File: src/rtl/amba_axi_pkg.sv
// Shared AXI / AXI-Lite definitions for the bus bridge blocks.
// Holds bus widths, burst and response encodings, the slave-side and
// master-side channel bundles, and the burst-splitter FSM state types.
package amba_axi_pkg;

    localparam int AXI_ADDR_W = 32;
    localparam int AXI_DATA_W = 32;
    localparam int AXI_ID_W   = 4;
    localparam int AXI_USER_W = 1;
    localparam int AXI_STRB_W = AXI_DATA_W / 8;

    typedef logic [AXI_ADDR_W-1:0] axi_addr_t;
    typedef logic [AXI_DATA_W-1:0] axi_data_t;
    typedef logic [AXI_STRB_W-1:0] axi_strb_t;
    typedef logic [AXI_ID_W-1:0]   axi_id_t;
    typedef logic [AXI_USER_W-1:0] axi_user_t;

    typedef enum logic [1:0] {
        AXI_BURST_FIXED = 2'b00,
        AXI_BURST_INCR  = 2'b01,
        AXI_BURST_WRAP  = 2'b10,
        AXI_BURST_RSVD  = 2'b11
    } axi_burst_t;

    // Encoding order doubles as severity order for response merging.
    typedef enum logic [1:0] {
        AXI_RESP_OKAY   = 2'b00,
        AXI_RESP_EXOKAY = 2'b01,
        AXI_RESP_SLVERR = 2'b10,
        AXI_RESP_DECERR = 2'b11
    } axi_resp_t;

    // Full-AXI requests arriving at a slave port.
    typedef struct packed {
        axi_id_t    awid;
        axi_addr_t  awaddr;
        logic [7:0] awlen;
        logic [2:0] awsize;
        axi_burst_t awburst;
        logic [2:0] awprot;
        logic       awvalid;
        axi_data_t  wdata;
        axi_strb_t  wstrb;
        logic       wlast;
        logic       wvalid;
        logic       bready;
        axi_id_t    arid;
        axi_addr_t  araddr;
        logic [7:0] arlen;
        logic [2:0] arsize;
        axi_burst_t arburst;
        logic [2:0] arprot;
        logic       arvalid;
        logic       rready;
    } s_axi_mosi_t;

    // Full-AXI responses leaving a slave port.
    typedef struct packed {
        logic      awready;
        logic      wready;
        axi_id_t   bid;
        axi_resp_t bresp;
        axi_user_t buser;
        logic      bvalid;
        logic      arready;
        axi_id_t   rid;
        axi_data_t rdata;
        axi_resp_t rresp;
        logic      rlast;
        axi_user_t ruser;
        logic      rvalid;
    } s_axi_miso_t;

    // AXI-Lite requests driven toward a downstream slave.
    typedef struct packed {
        axi_id_t   awid;
        axi_addr_t awaddr;
        logic [2:0] awprot;
        logic      awvalid;
        axi_data_t wdata;
        axi_strb_t wstrb;
        logic      wvalid;
        logic      bready;
        axi_id_t   arid;
        axi_addr_t araddr;
        logic [2:0] arprot;
        logic      arvalid;
        logic      rready;
    } s_axil_mosi_t;

    // AXI-Lite responses returned by the downstream slave.
    typedef struct packed {
        logic      awready;
        logic      wready;
        axi_resp_t bresp;
        logic      bvalid;
        logic      arready;
        axi_data_t rdata;
        axi_resp_t rresp;
        logic      rvalid;
    } s_axil_miso_t;

    typedef enum logic [1:0] {W_IDLE, W_BEAT, W_BRESP, W_DONE} axi2axil_wr_st_t;
    typedef enum logic [1:0] {R_IDLE, R_ADDR, R_DATA}          axi2axil_rd_st_t;

    // Worst-of merge: the numerically larger response code wins.
    function automatic axi_resp_t resp_merge(input axi_resp_t a, input axi_resp_t b);
        return (b > a) ? b : a;
    endfunction

endpackage

File: src/rtl/axi_addr_gen.sv
// Next-beat address generator for one AXI burst.
// Ports:
//   addr      - address of the current beat
//   size      - beat size code; byte step is 1 << size
//   len       - burst length minus one
//   burst     - FIXED / INCR / WRAP (reserved code behaves as INCR)
//   next_addr - address of the following beat (purely combinational)
module axi_addr_gen
    import amba_axi_pkg::*;
(
    input  axi_addr_t  addr,
    input  logic [2:0] size,
    input  logic [7:0] len,
    input  axi_burst_t burst,
    output axi_addr_t  next_addr
);

    axi_addr_t step;
    axi_addr_t incr_addr;
    axi_addr_t wrap_mask;

    always_comb begin
        step      = axi_addr_t'(1) << size;
        incr_addr = addr + step;
        // Wrap window is (len+1)*step bytes; its base is addr with the
        // window-offset bits cleared.
        wrap_mask = ((axi_addr_t'(len) + axi_addr_t'(1)) << size) - axi_addr_t'(1);
        case (burst)
            AXI_BURST_FIXED: next_addr = addr;
            AXI_BURST_WRAP:  next_addr = (addr & ~wrap_mask) | (incr_addr & wrap_mask);
            default:         next_addr = incr_addr;
        endcase
    end

endmodule

File: src/rtl/axi_burst_to_axil.sv
// Full-AXI slave to AXI-Lite master bridge. Each burst is split into
// len+1 single AXI-Lite transfers, issued one at a time. The write and
// read paths are independent FSMs and may run concurrently.
// Ports:
//   clk, rst     - clock and asynchronous active-low reset
//   axi_mosi_i   - full-AXI requests (AW, W, AR, bready, rready)
//   axi_miso_o   - full-AXI responses (ready signals, B, R)
//   axil_mosi_o  - AXI-Lite requests toward the downstream slave
//   axil_miso_i  - AXI-Lite responses from the downstream slave
module axi_burst_to_axil
    import amba_axi_pkg::*;
(
    input  logic         clk,
    input  logic         rst,
    input  s_axi_mosi_t  axi_mosi_i,
    output s_axi_miso_t  axi_miso_o,
    output s_axil_mosi_t axil_mosi_o,
    input  s_axil_miso_t axil_miso_i
);

    // ---------------- write path ----------------
    axi2axil_wr_st_t wr_st, wr_st_nxt;
    axi_id_t    aw_id;
    axi_addr_t  aw_addr, aw_addr_nxt;
    logic [7:0] aw_len, w_cnt;
    logic [2:0] aw_size, aw_prot;
    axi_burst_t aw_burst;
    axi_resp_t  w_resp_acc;
    logic       aw_done, w_done;
    logic       w_awready, w_wready, w_bvalid, l_awvalid, l_wvalid, l_bready;

    // ---------------- read path ----------------
    axi2axil_rd_st_t rd_st, rd_st_nxt;
    axi_id_t    ar_id;
    axi_addr_t  ar_addr, ar_addr_nxt;
    logic [7:0] ar_len, r_cnt;
    logic [2:0] ar_size, ar_prot;
    axi_burst_t ar_burst;
    logic       r_arready, r_rvalid, r_last, l_arvalid, l_rready;

    logic unused_inputs;
    assign unused_inputs = axi_mosi_i.wlast;

    axi_addr_gen u_wr_addr_gen (
        .addr (aw_addr), .size (aw_size), .len (aw_len), .burst (aw_burst), .next_addr (aw_addr_nxt)
    );
    axi_addr_gen u_rd_addr_gen (
        .addr (ar_addr), .size (ar_size), .len (ar_len), .burst (ar_burst), .next_addr (ar_addr_nxt)
    );

    // NOTE: state registers use non-blocking assignments so every flop
    // samples pre-edge values, independent of process evaluation order.
    always_ff @(posedge clk or negedge rst) begin
        if (!rst) begin
            wr_st <= W_IDLE;
            rd_st <= R_IDLE;
        end else begin
            wr_st <= wr_st_nxt;
            rd_st <= rd_st_nxt;
        end
    end

    always_comb begin
        // NOTE: every output gets a default before the case so no path
        // leaves a signal unassigned, which would infer a latch.
        wr_st_nxt = wr_st;
        w_awready = 1'b0;
        w_wready  = 1'b0;
        w_bvalid  = 1'b0;
        l_awvalid = 1'b0;
        l_wvalid  = 1'b0;
        l_bready  = 1'b0;
        case (wr_st)
            W_IDLE: begin
                // Gated with rst so awready stays low while reset is held.
                w_awready = rst;
                if (rst && axi_mosi_i.awvalid) wr_st_nxt = W_BEAT;
            end
            W_BEAT: begin
                l_awvalid = !aw_done;
                l_wvalid  = axi_mosi_i.wvalid && !w_done;
                w_wready  = axil_miso_i.wready && !w_done;
                if ((aw_done || axil_miso_i.awready) &&
                    (w_done || (axi_mosi_i.wvalid && axil_miso_i.wready)))
                    wr_st_nxt = W_BRESP;
            end
            W_BRESP: begin
                l_bready = 1'b1;
                if (axil_miso_i.bvalid) wr_st_nxt = (w_cnt == aw_len) ? W_DONE : W_BEAT;
            end
            W_DONE: begin
                w_bvalid = 1'b1;
                if (axi_mosi_i.bready) wr_st_nxt = W_IDLE;
            end
            default: wr_st_nxt = W_IDLE;
        endcase
    end

    always_ff @(posedge clk or negedge rst) begin
        if (!rst) begin
            aw_id      <= '0;
            aw_addr    <= '0;
            aw_len     <= '0;
            aw_size    <= '0;
            aw_burst   <= AXI_BURST_FIXED;
            aw_prot    <= '0;
            w_cnt      <= '0;
            w_resp_acc <= AXI_RESP_OKAY;
            aw_done    <= 1'b0;
            w_done     <= 1'b0;
        end else begin
            case (wr_st)
                W_IDLE: if (w_awready && axi_mosi_i.awvalid) begin
                    aw_id      <= axi_mosi_i.awid;
                    aw_addr    <= axi_mosi_i.awaddr;
                    aw_len     <= axi_mosi_i.awlen;
                    aw_size    <= axi_mosi_i.awsize;
                    aw_burst   <= axi_mosi_i.awburst;
                    aw_prot    <= axi_mosi_i.awprot;
                    w_cnt      <= '0;
                    w_resp_acc <= AXI_RESP_OKAY;
                    aw_done    <= 1'b0;
                    w_done     <= 1'b0;
                end
                W_BEAT: begin
                    if (wr_st_nxt == W_BRESP) begin
                        aw_done <= 1'b0;
                        w_done  <= 1'b0;
                    end else begin
                        if (l_awvalid && axil_miso_i.awready) aw_done <= 1'b1;
                        if (l_wvalid && axil_miso_i.wready)   w_done  <= 1'b1;
                    end
                end
                W_BRESP: if (axil_miso_i.bvalid) begin
                    w_resp_acc <= resp_merge(w_resp_acc, axil_miso_i.bresp);
                    if (w_cnt != aw_len) begin
                        aw_addr <= aw_addr_nxt;
                        w_cnt   <= w_cnt + 8'd1;
                    end
                end
                default: ;
            endcase
        end
    end

    assign r_last = (r_cnt == ar_len);

    always_comb begin
        rd_st_nxt = rd_st;
        r_arready = 1'b0;
        r_rvalid  = 1'b0;
        l_arvalid = 1'b0;
        l_rready  = 1'b0;
        case (rd_st)
            R_IDLE: begin
                r_arready = rst;
                if (rst && axi_mosi_i.arvalid) rd_st_nxt = R_ADDR;
            end
            R_ADDR: begin
                l_arvalid = 1'b1;
                if (axil_miso_i.arready) rd_st_nxt = R_DATA;
            end
            R_DATA: begin
                r_rvalid = axil_miso_i.rvalid;
                l_rready = axi_mosi_i.rready;
                if (axil_miso_i.rvalid && axi_mosi_i.rready)
                    rd_st_nxt = r_last ? R_IDLE : R_ADDR;
            end
            default: rd_st_nxt = R_IDLE;
        endcase
    end

    always_ff @(posedge clk or negedge rst) begin
        if (!rst) begin
            ar_id    <= '0;
            ar_addr  <= '0;
            ar_len   <= '0;
            ar_size  <= '0;
            ar_burst <= AXI_BURST_FIXED;
            ar_prot  <= '0;
            r_cnt    <= '0;
        end else begin
            case (rd_st)
                R_IDLE: if (r_arready && axi_mosi_i.arvalid) begin
                    ar_id    <= axi_mosi_i.arid;
                    ar_addr  <= axi_mosi_i.araddr;
                    ar_len   <= axi_mosi_i.arlen;
                    ar_size  <= axi_mosi_i.arsize;
                    ar_burst <= axi_mosi_i.arburst;
                    ar_prot  <= axi_mosi_i.arprot;
                    r_cnt    <= '0;
                end
                R_DATA: if (axil_miso_i.rvalid && axi_mosi_i.rready && !r_last) begin
                    ar_addr <= ar_addr_nxt;
                    r_cnt   <= r_cnt + 8'd1;
                end
                default: ;
            endcase
        end
    end

    // Output bundles: unused fields (buser/ruser included) stay zero.
    always_comb begin
        axi_miso_o  = '0;
        axil_mosi_o = '0;

        axi_miso_o.awready  = w_awready;
        axi_miso_o.wready   = w_wready;
        axi_miso_o.bid      = aw_id;
        axi_miso_o.bresp    = w_resp_acc;
        axi_miso_o.bvalid   = w_bvalid;
        axi_miso_o.arready  = r_arready;
        axi_miso_o.rid      = ar_id;
        axi_miso_o.rdata    = axil_miso_i.rdata;
        axi_miso_o.rresp    = axil_miso_i.rresp;
        axi_miso_o.rlast    = r_last;
        axi_miso_o.rvalid   = r_rvalid;

        axil_mosi_o.awid    = aw_id;
        axil_mosi_o.awaddr  = aw_addr;
        axil_mosi_o.awprot  = aw_prot;
        axil_mosi_o.awvalid = l_awvalid;
        axil_mosi_o.wdata   = axi_mosi_i.wdata;
        axil_mosi_o.wstrb   = axi_mosi_i.wstrb;
        axil_mosi_o.wvalid  = l_wvalid;
        axil_mosi_o.bready  = l_bready;
        axil_mosi_o.arid    = ar_id;
        axil_mosi_o.araddr  = ar_addr;
        axil_mosi_o.arprot  = ar_prot;
        axil_mosi_o.arvalid = l_arvalid;
        axil_mosi_o.rready  = l_rready;
    end

endmodule

File: config.mk
export PLATFORM = asap7
export DESIGN_NAME = axi_burst_to_axil
export DESIGN_NICKNAME = d
export VERILOG_FILES = /design/src/rtl/amba_axi_pkg.sv /design/src/rtl/axi_addr_gen.sv /design/src/rtl/axi_burst_to_axil.sv
export SDC_FILE = /design/constraint.sdc
export NUM_CORES = 1
export LEC_CHECK = 0
export ABC_AREA = 1
export BUFFER_PORTS_ARGS = -buffer_cell BUFx2_ASAP7_75t_R
export CORE_MARGIN = 2
export CORE_UTILIZATION = 27
export CORNER = BC
export CTS_CLUSTER_SIZE = 10
export DETAILED_ROUTE_END_ITERATION = 10
export PLACE_DENSITY = 0.51
export SLEW_MARGIN = 20
export SYNTH_ARGS = -nofsm -noshare
export SYNTH_HDL_FRONTEND = slang
export SYNTH_HIERARCHICAL = 1
export SYNTH_MINIMUM_KEEP_SIZE = 0
export SYNTH_SLANG_ARGS = --single-unit
export TNS_END_PERCENT = 1
File: constraint.sdc
# times in ps, capacitances in fF
create_clock -name clk -period 748 [get_ports clk]
set_clock_uncertainty 15 [all_clocks]
set_input_delay 149.6 -clock clk [delete_from_list [all_inputs] [get_ports clk]]
set_output_delay 149.6 -clock clk [all_outputs]
set_load 1 [all_outputs]
Word level (Yosys, flattened, before mapping):

Index checks and enable logic that the tools add are counted.

* output and inout bits: 171
* register bits after elaboration: 128
* word-level logic and storage cells: 146
* input port bits: 189

* order comparisons: 1
* bitwise logic cells: 8
* $add $sub $neg: 8
* muxes and demuxes: 48
* reduce and logical (&&, ||, !) cells: 34
* shift operators: 4
* equal/unequal tests: 24

Operators by type and width (number)
* one-hot mux 32 bit (2 select lines): 4
* 2-to-1 mux 32 bit: 5
* AND 32 bit: 4
* adder 32 bit: 2
* NOT 32 bit: 2
* bitwise OR 32 bit: 2
* << shifter 1 x 3 -> 32 bit (first input constant): 2
* << shifter 32 x 3 -> 32 bit: 2
* subtractor 32 x 1 -> 32 bit (second input constant): 2
* 2-to-1 mux 8 bit: 5
* one-hot mux 8 bit (2 select lines): 2
* 2-to-1 mux 2 bit: 11
* inequality test 2 bit (second input constant): 11
* adder 8 x 1 -> 9 bit (second input constant): 2
* adder 8 x 1 -> 8 bit (second input constant): 2
* == test 8 bit: 2
* 2-to-1 mux 1 bit: 16
* == test 2 bit (second input constant): 6
* logical AND 1 bit: 12
* AND reduction 3 bit: 4
* AND reduction 4 bit: 3
* zero test 2 bit: 4
* inequality test 8 bit: 1
* one-hot mux 2 bit (4 select lines): 1
* 11 further kinds: 20

Logic depth before layout (Yosys ltp):

Gate-level depths: netlist of run 1.

* depth in word-level cells: 10
* gate-level depth with buffers: 21
* gate-level depth less buffers: 21

Modules after synthesis:

Netlist of run 1, hierarchy kept.

Modules (own cells, without submodules)
* axi_burst_to_axil: cells each 917, instances 1, sequential area each 48.522 um^2, area an instance 117.792 um^2
* axi_addr_gen at u_wr_addr_gen: cells each 394, instances 1, sequential area each 0.000 um^2, area an instance 41.451 um^2
* axi_addr_gen at u_rd_addr_gen: cells each 367, instances 1, sequential area each 0.000 um^2, area an instance 38.856 um^2

Worst setup path before layout of run 1:

No wires, ideal clock.

* kind: reg-to-reg
* start: register aw_size[2]
* end: register aw_addr[17]
* data arrival time: 351.9 ps
* path slack: 365.9 ps
* library setup time: 15.3 ps
* path buffers: 1
* clock period less this slack: 382.1 ps
* cell stages (with the launch flop): 19
* data required time: 717.7 ps
* cell sequence: DFFASRHQNx1 -> INVx1 -> INVx2 -> BUFx2 -> AND3x1 -> INVx1 -> FAx1 -> MAJx2 -> AOI21x1 -> NOR2x1 -> NOR2x1 -> NOR2x2 -> AND3x4 -> AND3x4 -> XOR2x2 -> AND3x1 -> AO21x1 -> NAND2x1 -> OAI21x1

* longest elaborated chain between the ends: 9
* elaborated cells on any way between the ends: 12
* those cells by class: add/sub: 2; shift: 2; mux: 4; bitwise: 4

RTL lines
* from (decl): line axi_burst_to_axil.sv:26 `logic [2:0] aw_size, aw_prot;`
* from (signal assigned): line axi_burst_to_axil.sv:117 `aw_size <= axi_mosi_i.awsize;`
* << shifter 32 x 3 -> 32 bit: line axi_addr_gen.sv:27 `wrap_mask = ((axi_addr_t'(len) + axi_addr_t'(1)) << size) - axi_addr_t'(1);`
* subtractor 32 x 1 -> 32 bit: line axi_addr_gen.sv:27
* NOT 32 bit: line axi_addr_gen.sv:30 `AXI_BURST_WRAP: next_addr = (addr & ~wrap_mask) | (incr_addr & wrap_mask);`
* AND 32 bit: line axi_addr_gen.sv:30
* bitwise OR 32 bit: line axi_addr_gen.sv:30
* one-hot mux 32 bit (2 select lines) *: line axi_addr_gen.sv:28 `case (burst)`
* net aw_addr_nxt[17]: line axi_burst_to_axil.sv:24 `axi_addr_t aw_addr, aw_addr_nxt;`
* 2-to-1 mux 32 bit *: line axi_burst_to_axil.sv:136 `if (w_cnt != aw_len) begin`
* 2-to-1 mux 32 bit *: line axi_burst_to_axil.sv:134 `W_BRESP: if (axil_miso_i.bvalid) begin`
* one-hot mux 32 bit (2 select lines) *: line axi_burst_to_axil.sv:112 `case (wr_st)`
* to (signal assigned): line axi_burst_to_axil.sv:115 `aw_addr <= axi_mosi_i.awaddr;`
* to (signal assigned): line axi_burst_to_axil.sv:137 `aw_addr <= aw_addr_nxt;`
* to (decl): line axi_burst_to_axil.sv:24

Mark *: on every way through the listed nets, which the timed path passes. The rest lies on a longest branch. The select of a mux whose other input is x is not followed.
A chain may end at the register's enable or synchronous reset.

Final worst setup path of run 1:

* start: register aw_size[2]
* end: register aw_addr[18]

Same word-level chain as after synthesis.

==> summary.md, run 1 <==
| Metric | Value |
|---|---|
| Largest net degree at the start of global routing | `84` |
| R2r startpoint | `aw_size[2]` |
| Worst-Margin Slew | `approximately 250 ps` |
| Post-synthesis simple-gate area fraction | `0.256` |
| Gr ovfl total | `0` |
| CTS HTree Levels | `4` |
| XOR/XNOR share of the synthesized area | `0.0787` |
| Syn Std Cell Area | `198 sq um` |
| Status | `complete, no violations` |
| Root Driver | `BUFx8` |
| Unrepaired setup endpoints after global routing | `no` |
| Tot GR Track Use | `0.0629` |
| WHS | `22.9 ps` |
| Routability congestion estimate | `0.551` |
| Clock-pin slew on the worst setup and hold paths | `about 10 ps` |
| Layout area overhead | `10.8%` |
| R2R Path End | `aw_addr[18]` |
| LEAKAGE | `between 100 and 150 nW` |
| Avg Vias per Cell | `6.78` |
| Register area | `48.5 sq um` |
| Max Cap Violations | `0` |
| Die Span X | `between 30 and 40 um` |
| Syn_area_per_cell | `~0.12 sq um` |
| Most frequent cells after synthesis | `OAI21x1, INVx1, AO21x1` |
| WHS Endpoint | `aw_addr[24]` |
| Clock latency at the later pin of the worst-skew pair | `65 ps` |
| Largest cells by area after synthesis | `DFFASRHQNx1, OAI21x1, AO21x1` |
| Cts bufs inserted | `17` |
| Pins Over Slew Limit | `0` |
| Synth cell types | `48` |
| Ys Warns | `34` |
| Setup_tns | `0 ps` |
| Final Setup Violations | `0` |
| Filler cells | `roughly 3500` |
| Worst setup margin | `approximately 260 ps` |
| CTS-repair resized insts | `0` |
| Multi-input logic area | `~120 sq um` |
| Pwr/cell area | `13900 nW/um^2` |
| Die area | `966 sq um` |
| Vias in the first global route | `~14000` |
| Cells after Synth | `approximately 1700` |
| Final nets | `around 2100` |
| Main synth FF type | `DFFASRHQNx1` |
| Routed vias | `14400` |
| Detail Placement HPWL | `a little under 4000 um` |
| Max VDD drop | `4.03 mV` |
| Antenna cells | `0` |
| Critical path class | `flop to flop` |
| R2R Setup Slk | `approximately 260 ps` |
| Hold depth | `1` |
| Yosys top cell area share | `0.245` |
| Hold_buf cts | `0` |
| DR WL/cell | `roughly 2.4 um` |
| CTS tree | `done` |
| Worst hold path class | `flop to flop` |
| Async S/R FF share, synth | `1.00` |
| Crit path max fanout | `21` |
| Adder-cell share of the synthesized area | `0.00677` |
| Initial DRC Count | `282` |
| Main combinational cell family by area after synthesis | `compound AO/OA/AOI/OAI gates` |
| Longest Clk Path Bufs | `2` |
| Post-route non-filler standard cell count | `2131` |
| Port Buffers | `approximately 220` |
| Seq/Total Area, Yosys | `0.245` |
| Worst Min Path Start | `aw_addr[24]` |
| Most frequent cell after synthesis | `OAI21x1` |
| Total placed cells including tap cells | `2100` |
| Router iterations before antenna repair | `3` |
| Compound-Gate Fraction of Synth Area | `0.285` |
| Hold Violations, Final | `0` |
| Worst setup SP type | `flop` |
| CTS Sinks | `about 130` |
| Fmax | `2030 MHz` |
| Min Tclk post-route | `~490 ps` |
| Die Ht | `just over 30 um` |
| IO Pins | `360` |
| Row count | `between 90 and 100` |
| Worst setup EP type | `flop` |
| Share of cells above drive strength 1 | `0.252` |
| Antenna-violating nets left | `0` |
| Remaining DRCs | `0` |
| Pre-CTS setup slack | `about 220 ps` |
| Dominant cell type by area after synthesis | `DFFASRHQNx1` |
| Post-synthesis register bit count | `between 100 and 150` |
| CORE AREA | `just over 700 sq um` |
| Arrival time at the worst endpoint | `around 520 ps` |
| Total Power | `3.04 mW` |
| Final WL | `5080 um` |
| WP data required | `777 ps` |
| Initial Util | `0.274` |
| Slew HR | `0.229` |
| First-pass GRT wire length | `roughly 7700 um` |
| Register-to-Register Path Depth | `17` |
| Setup Buffers After CTS | `0` |
| Crit share post-route | `0.658` |
report_power, final:
group	leakage [nW]	internal (mW)	switching [mW]	total, mW
combinational	95.3	0.867	1.33	2.19
sequential	14.3	0.409	0.0703	0.479
clock	6.49	0.222	0.148	0.370
layout by cell type (no fill, tap or decap), types with 6 or more instances in the layout:
| cell | instances |
|---|---|
| INVx1 | 209 |
| TIEHIx1 | 128 |
| AO21x1 | 168 |
| XNOR2x1 | 8 |
| BUFx2 | 215 |
| XNOR2x2 | 23 |
| INVx5 | 6 |
| NOR2x2 | 16 |
| AND5x1 | 7 |
| BUFx16f | 16 |
| INVx2 | 7 |
| OA21x2 | 16 |
| DFFASRHQNx1 | 128 |
| AND4x1 | 11 |
| OAI21x1 | 241 |
| NAND2x1 | 146 |
| AND2x2 | 47 |
| AOI22x1 | 15 |
| AND3x1 | 141 |
| XOR2x2 | 60 |
| NAND3x1 | 17 |
| NAND2x2 | 22 |
| NOR3x1 | 8 |
| BUFx3 | 11 |
| NOR2x1 | 89 |
| AO22x1 | 8 |
| AO221x1 | 6 |
| AOI21x1 | 62 |
final cells by class:
class	instances	share of cell area
Inverter	222	0.0458
Clock inverter	13	0.00757
Multi-Input combinational cell	1145	0.565
Sequential cell	128	0.221
Timing Repair Buffer	227	0.0764
Tap cell	248	0.0329
Tie cell	130	0.0259
Clock buffer	18	0.0250
worst max path at each step:
stage / from / endpoint / slack [ps] / cells past startpoint
after floorplan: aw_size[2] / aw_addr[17] / 366 / 18
after global placement: rst / ar_addr[16] / 228 / 7
after detailed placement: rst / ar_addr[20] / 221 / 7
after CTS: aw_size[2] / aw_addr[18] / 259 / 17
after global routing: aw_size[2] / aw_addr[23] / 237 / 17
final: aw_size[2] / aw_addr[18] / 256 / 17
metrics by stage:
step | util | instance area (sq um)
2_1_floorplan | - | 204
3_3_place_gp | 0.294 | 212
3_5_place_dp | 0.294 | 212
4_1_cts | 0.304 | 220
5_1_grt | 0.304 | 220
6_report | 0.304 | 220
flip-flops by register name, indices dropped and copies added (netlist names):
register,flops
ar_addr,32
aw_addr,32
ar_len,8
aw_len,8
r_cnt,8
w_cnt,8
ar_id,4
aw_id,4
ar_prot,3
ar_size,3
aw_prot,3
aw_size,3
ar_burst,2
aw_burst,2
rd_st,2
w_resp_acc,2
wr_st,2
aw_done,1
w_done,1
routing by layer:
layer  up-vias  track usage  wire length [um]
M1        5653            -                 -
M2        7949        0.133              1960
M3         567        0.128              2490
M4         244       0.0264               417
M5          30       0.0188               204
M6           2      0.00106                 7
M7           -            0                 0
cell families after synthesis:
group                    after synthesis
adder cells (fa/ha/maj)                8
other                                  2
flip-flops                           128
XOR/XNOR                              96
AO/OA/AOI/OAI                        521
buffers and inverters                403
AND/OR/NAND/NOR                      520
worst max-delay path, cell delays in order, from the launching register on:
cell and delay, ps:
DFFASRHQNx1 38, INVx1 60, INVx2 61, NAND2x1 33, FAx1 33, MAJx2 27, AOI21x1 17, NOR2x1 14
NOR2x1 16, NOR2x2 16, AND3x4 25, AND3x4 22, NAND2x1 12, XNOR2x1 17, AND3x1 18, AO21x1 13
NAND2x1 9, OAI21x1 8
(Power assumes the default switching activity.)
==> run 2: changes to the inputs <==
--- a/config.mk
+++ b/config.mk
@@ -12,7 +12,7 @@
 export CORNER = BC
 export CTS_CLUSTER_SIZE = 10
 export DETAILED_ROUTE_END_ITERATION = 10
-export PLACE_DENSITY = 0.51
+export PLACE_DENSITY = 0.53
 export SLEW_MARGIN = 20
 export SYNTH_ARGS = -nofsm -noshare
 export SYNTH_HDL_FRONTEND = slang
==> constraint.sdc (replaced) <==
# times in ps, capacitances in fF
create_clock -name clk -period 440 [get_ports clk]
set_clock_uncertainty 15 [all_clocks]
set_input_delay 88 -clock clk [delete_from_list [all_inputs] [get_ports clk]]
set_output_delay 88 -clock clk [all_outputs]
set_load 1 [all_outputs]
==> summary.md, run 2 (synthesis results as in run 1) <==
| Metric | Value |
|---|---|
| Worst setup EP type | `flop` |
| WP data required | `471 ps (-306 ps)` |
| M3 WL | `2490 um (unchanged)` |
| Die Ht | `31.1 um (unchanged)` |
| Hold_buf cts | `0 (unchanged)` |
| CTS tree | `done` |
| R2R Setup Slk | `43 ps (-212 ps)` |
| Crit path max fanout | `11 (-48%)` |
| Setup Buffers After CTS | `0 (unchanged)` |
| Routed vias | `14800 (+2.5%)` |
| Layout area overhead | `11.8%` |
| CP Cell Sequence | `INVx1 > INVx4 > NOR2x2 > NAND2x1 > FAx1 > MAJx2 > AOI21x1 > NOR2x1 > NOR2x1 > NOR2x2 > AND3x4 > AND3x4 > NAND2x1 > XNOR2x1 > AND3x1 > AO21x1 > NAND2x1 > OAI21x1` |
| Final nets | `2084 (+0.97%)` |
| Most common cell after layout, fill and taps aside | `OAI21x1` |
| Biggest regs | `ar_addr (32), aw_addr (32)` |
| Cts bufs inserted | `17 (unchanged)` |
| Antenna-violating nets left | `0 (unchanged)` |
| Initial DRC Count | `223 (-21%)` |
| Worst-Margin Slew | `197 ps (-49.5 ps)` |
| Fmax | `2520 MHz (+24%)` |
| Row count | `99 (unchanged)` |
| CORE AREA | `722 sq um (unchanged)` |
| Clock-pin slew on the worst setup and hold paths | `10 ps (about the same)` |
| Router iterations before antenna repair | `4 (+1)` |
| Setup_tns | `0 ps (unchanged)` |
| Die area | `966 sq um (unchanged)` |
| DR WL/cell | `2.37 um (-0.79%)` |
| Hold Violations, Final | `0 (unchanged)` |
| Unrepaired setup endpoints after global routing | `no` |
| Pins Over Slew Limit | `0 (unchanged)` |
| Share of cells above drive strength 1 | `0.260 (+0.00786)` |
| WHS | `14.8 ps (-8.13 ps)` |
| Crit share post-route | `0.901 (+0.243)` |
| Tot GR Track Use | `0.0634 (+0.000529)` |
| Remaining DRCs | `0 (unchanged)` |
| Initial Util | `0.274 (unchanged)` |
| Vias in the first global route | `13800 (+2.1%)` |
| LEAKAGE | `118 nW (+2.0%)` |
| Detail Placement HPWL | `4010 um (+2.5%)` |
| Max VDD drop | `6.40 mV (+59%)` |
| CTS HTree Levels | `4 (unchanged)` |
| Largest stage delay, worst path | `38 ps (-23 ps)` |
| IO Pins | `360 (unchanged)` |
| Buf/Inv on CP | `2 (unchanged)` |
| First-pass GRT wire length | `7780 um (+1.3%)` |
| Total Power | `5.23 mW (+72%)` |
| Highest-count cells in the layout ignoring fill and taps | `OAI21x1, BUFx2, INVx1` |
| Pwr/cell area | `23600 nW/um^2 (+70%)` |
| Die Span X | `31.1 um (unchanged)` |
| Avg Vias per Cell | `6.89 (+1.6%)` |
| Port Buffers | `216 (unchanged)` |
| M2 wire length | `1920 um (-2.1%)` |
| Most frequent CP cell | `NAND2x1` |
| Worst setup SP type | `flop` |
| Worst hold path class | `input port to asynchronous set/reset pin` |
| CTS Sinks | `128 (unchanged)` |
| Worst setup margin | `43.4 ps (-212 ps)` |
| Slowest cell on the critical path | `DFFASRHQNx1` |
| Final WL | `5090 um (+0.14%)` |
| CP delay by family, top | `simple AND/OR/NAND/NOR gates` |
| Gr ovfl total | `0 (unchanged)` |
| Status | `complete, no violations` |
| DR WL M4 | `458 um (+9.8%)` |
| CTS-repair resized insts | `0 (unchanged)` |
| Min Tclk post-route | `397 ps (-95.7 ps)` |
| Arrival time at the worst endpoint | `427 ps (-94 ps)` |
| Largest net degree at the start of global routing | `63 (-25%)` |
| Clock latency at the later pin of the worst-skew pair | `64 ps (-2 ps)` |
| Root Driver | `BUFx8` |
| Critical path class | `flop to flop` |
| Antenna cells | `0 (unchanged)` |
| Max Cap Violations | `0 (unchanged)` |
| Slew HR | `0.384 (+0.155)` |
| Final Setup Violations | `0 (unchanged)` |
| Longest Clk Path Bufs | `2 (unchanged)` |
| Pre-CTS setup slack | `49.5 ps (-172 ps)` |
| Routability congestion estimate | `0.549 (-0.38%)` |
==> run 2: path summary, 6_finish.rpt <==
| check | start | endpoint | cells past startpoint |
|---|---|---|---|
| min in group clk | axil_miso_i[35] | rd_st[0] | 2 |
| worst max-delay path | aw_size[0] | aw_addr[23] | 18 |
| worst min-delay path | rst | aw_id[3] | 1 |
| worst max register to register | aw_size[0] | aw_addr[23] | 18 |
| worst min register to register | aw_addr[5] | aw_addr[5] | 1 |
| max in group asynchronous | rst | ar_addr[11] | 2 |
==> run 2: metal layers <==
layer  global-route usage  share of wire
M5                 0.0188          0.041
M2                  0.134           0.38
M3                  0.128           0.49
M6                0.00156         0.0018
M4                 0.0280          0.090
M7                      0              0
==> run 2: worst reg2reg max path: cells and delay by family (launching register included) <==
kind / cells / stage delay (ps)
fa+ha+maj: 2 / 56
buf+inv: 2 / 50
xor+xnor: 1 / 17
simple gates: 10 / 168
flops: 1 / 38
compound gates: 3 / 36
==> run 2: power by group <==
group	switching [mW]	total (mW)	internal [mW]
clock	0.239	0.661	0.422
combinational	2.26	3.75	1.48
sequential	0.121	0.816	0.696
==> run 2: per-stage QoR <==
step            util  instance area [sq um]  cells
2_1_floorplan      -                    204   1806
3_3_place_gp   0.297                    214   2119
3_5_place_dp   0.297                    214   2120
4_1_cts        0.307                    221   2151
5_1_grt        0.307                    221   2151
6_report       0.307                    221   2151
==> run 2: cell type report <==
| cell class | instances | area, sq um |
|---|---|---|
| Fill cell | 3473 | 500 |
| Clock inverter | 10 | 0.889 |
| Timing Repair Buffer | 247 | 18.8 |
| Sequential cell | 128 | 48.5 |
| Tie cell | 130 | 5.69 |
| Clock buffer | 21 | 6.24 |
| Multi-Input combinational cell | 1145 | 124 |
| Inverter | 222 | 10.1 |
| Tap cell | 248 | 7.23 |
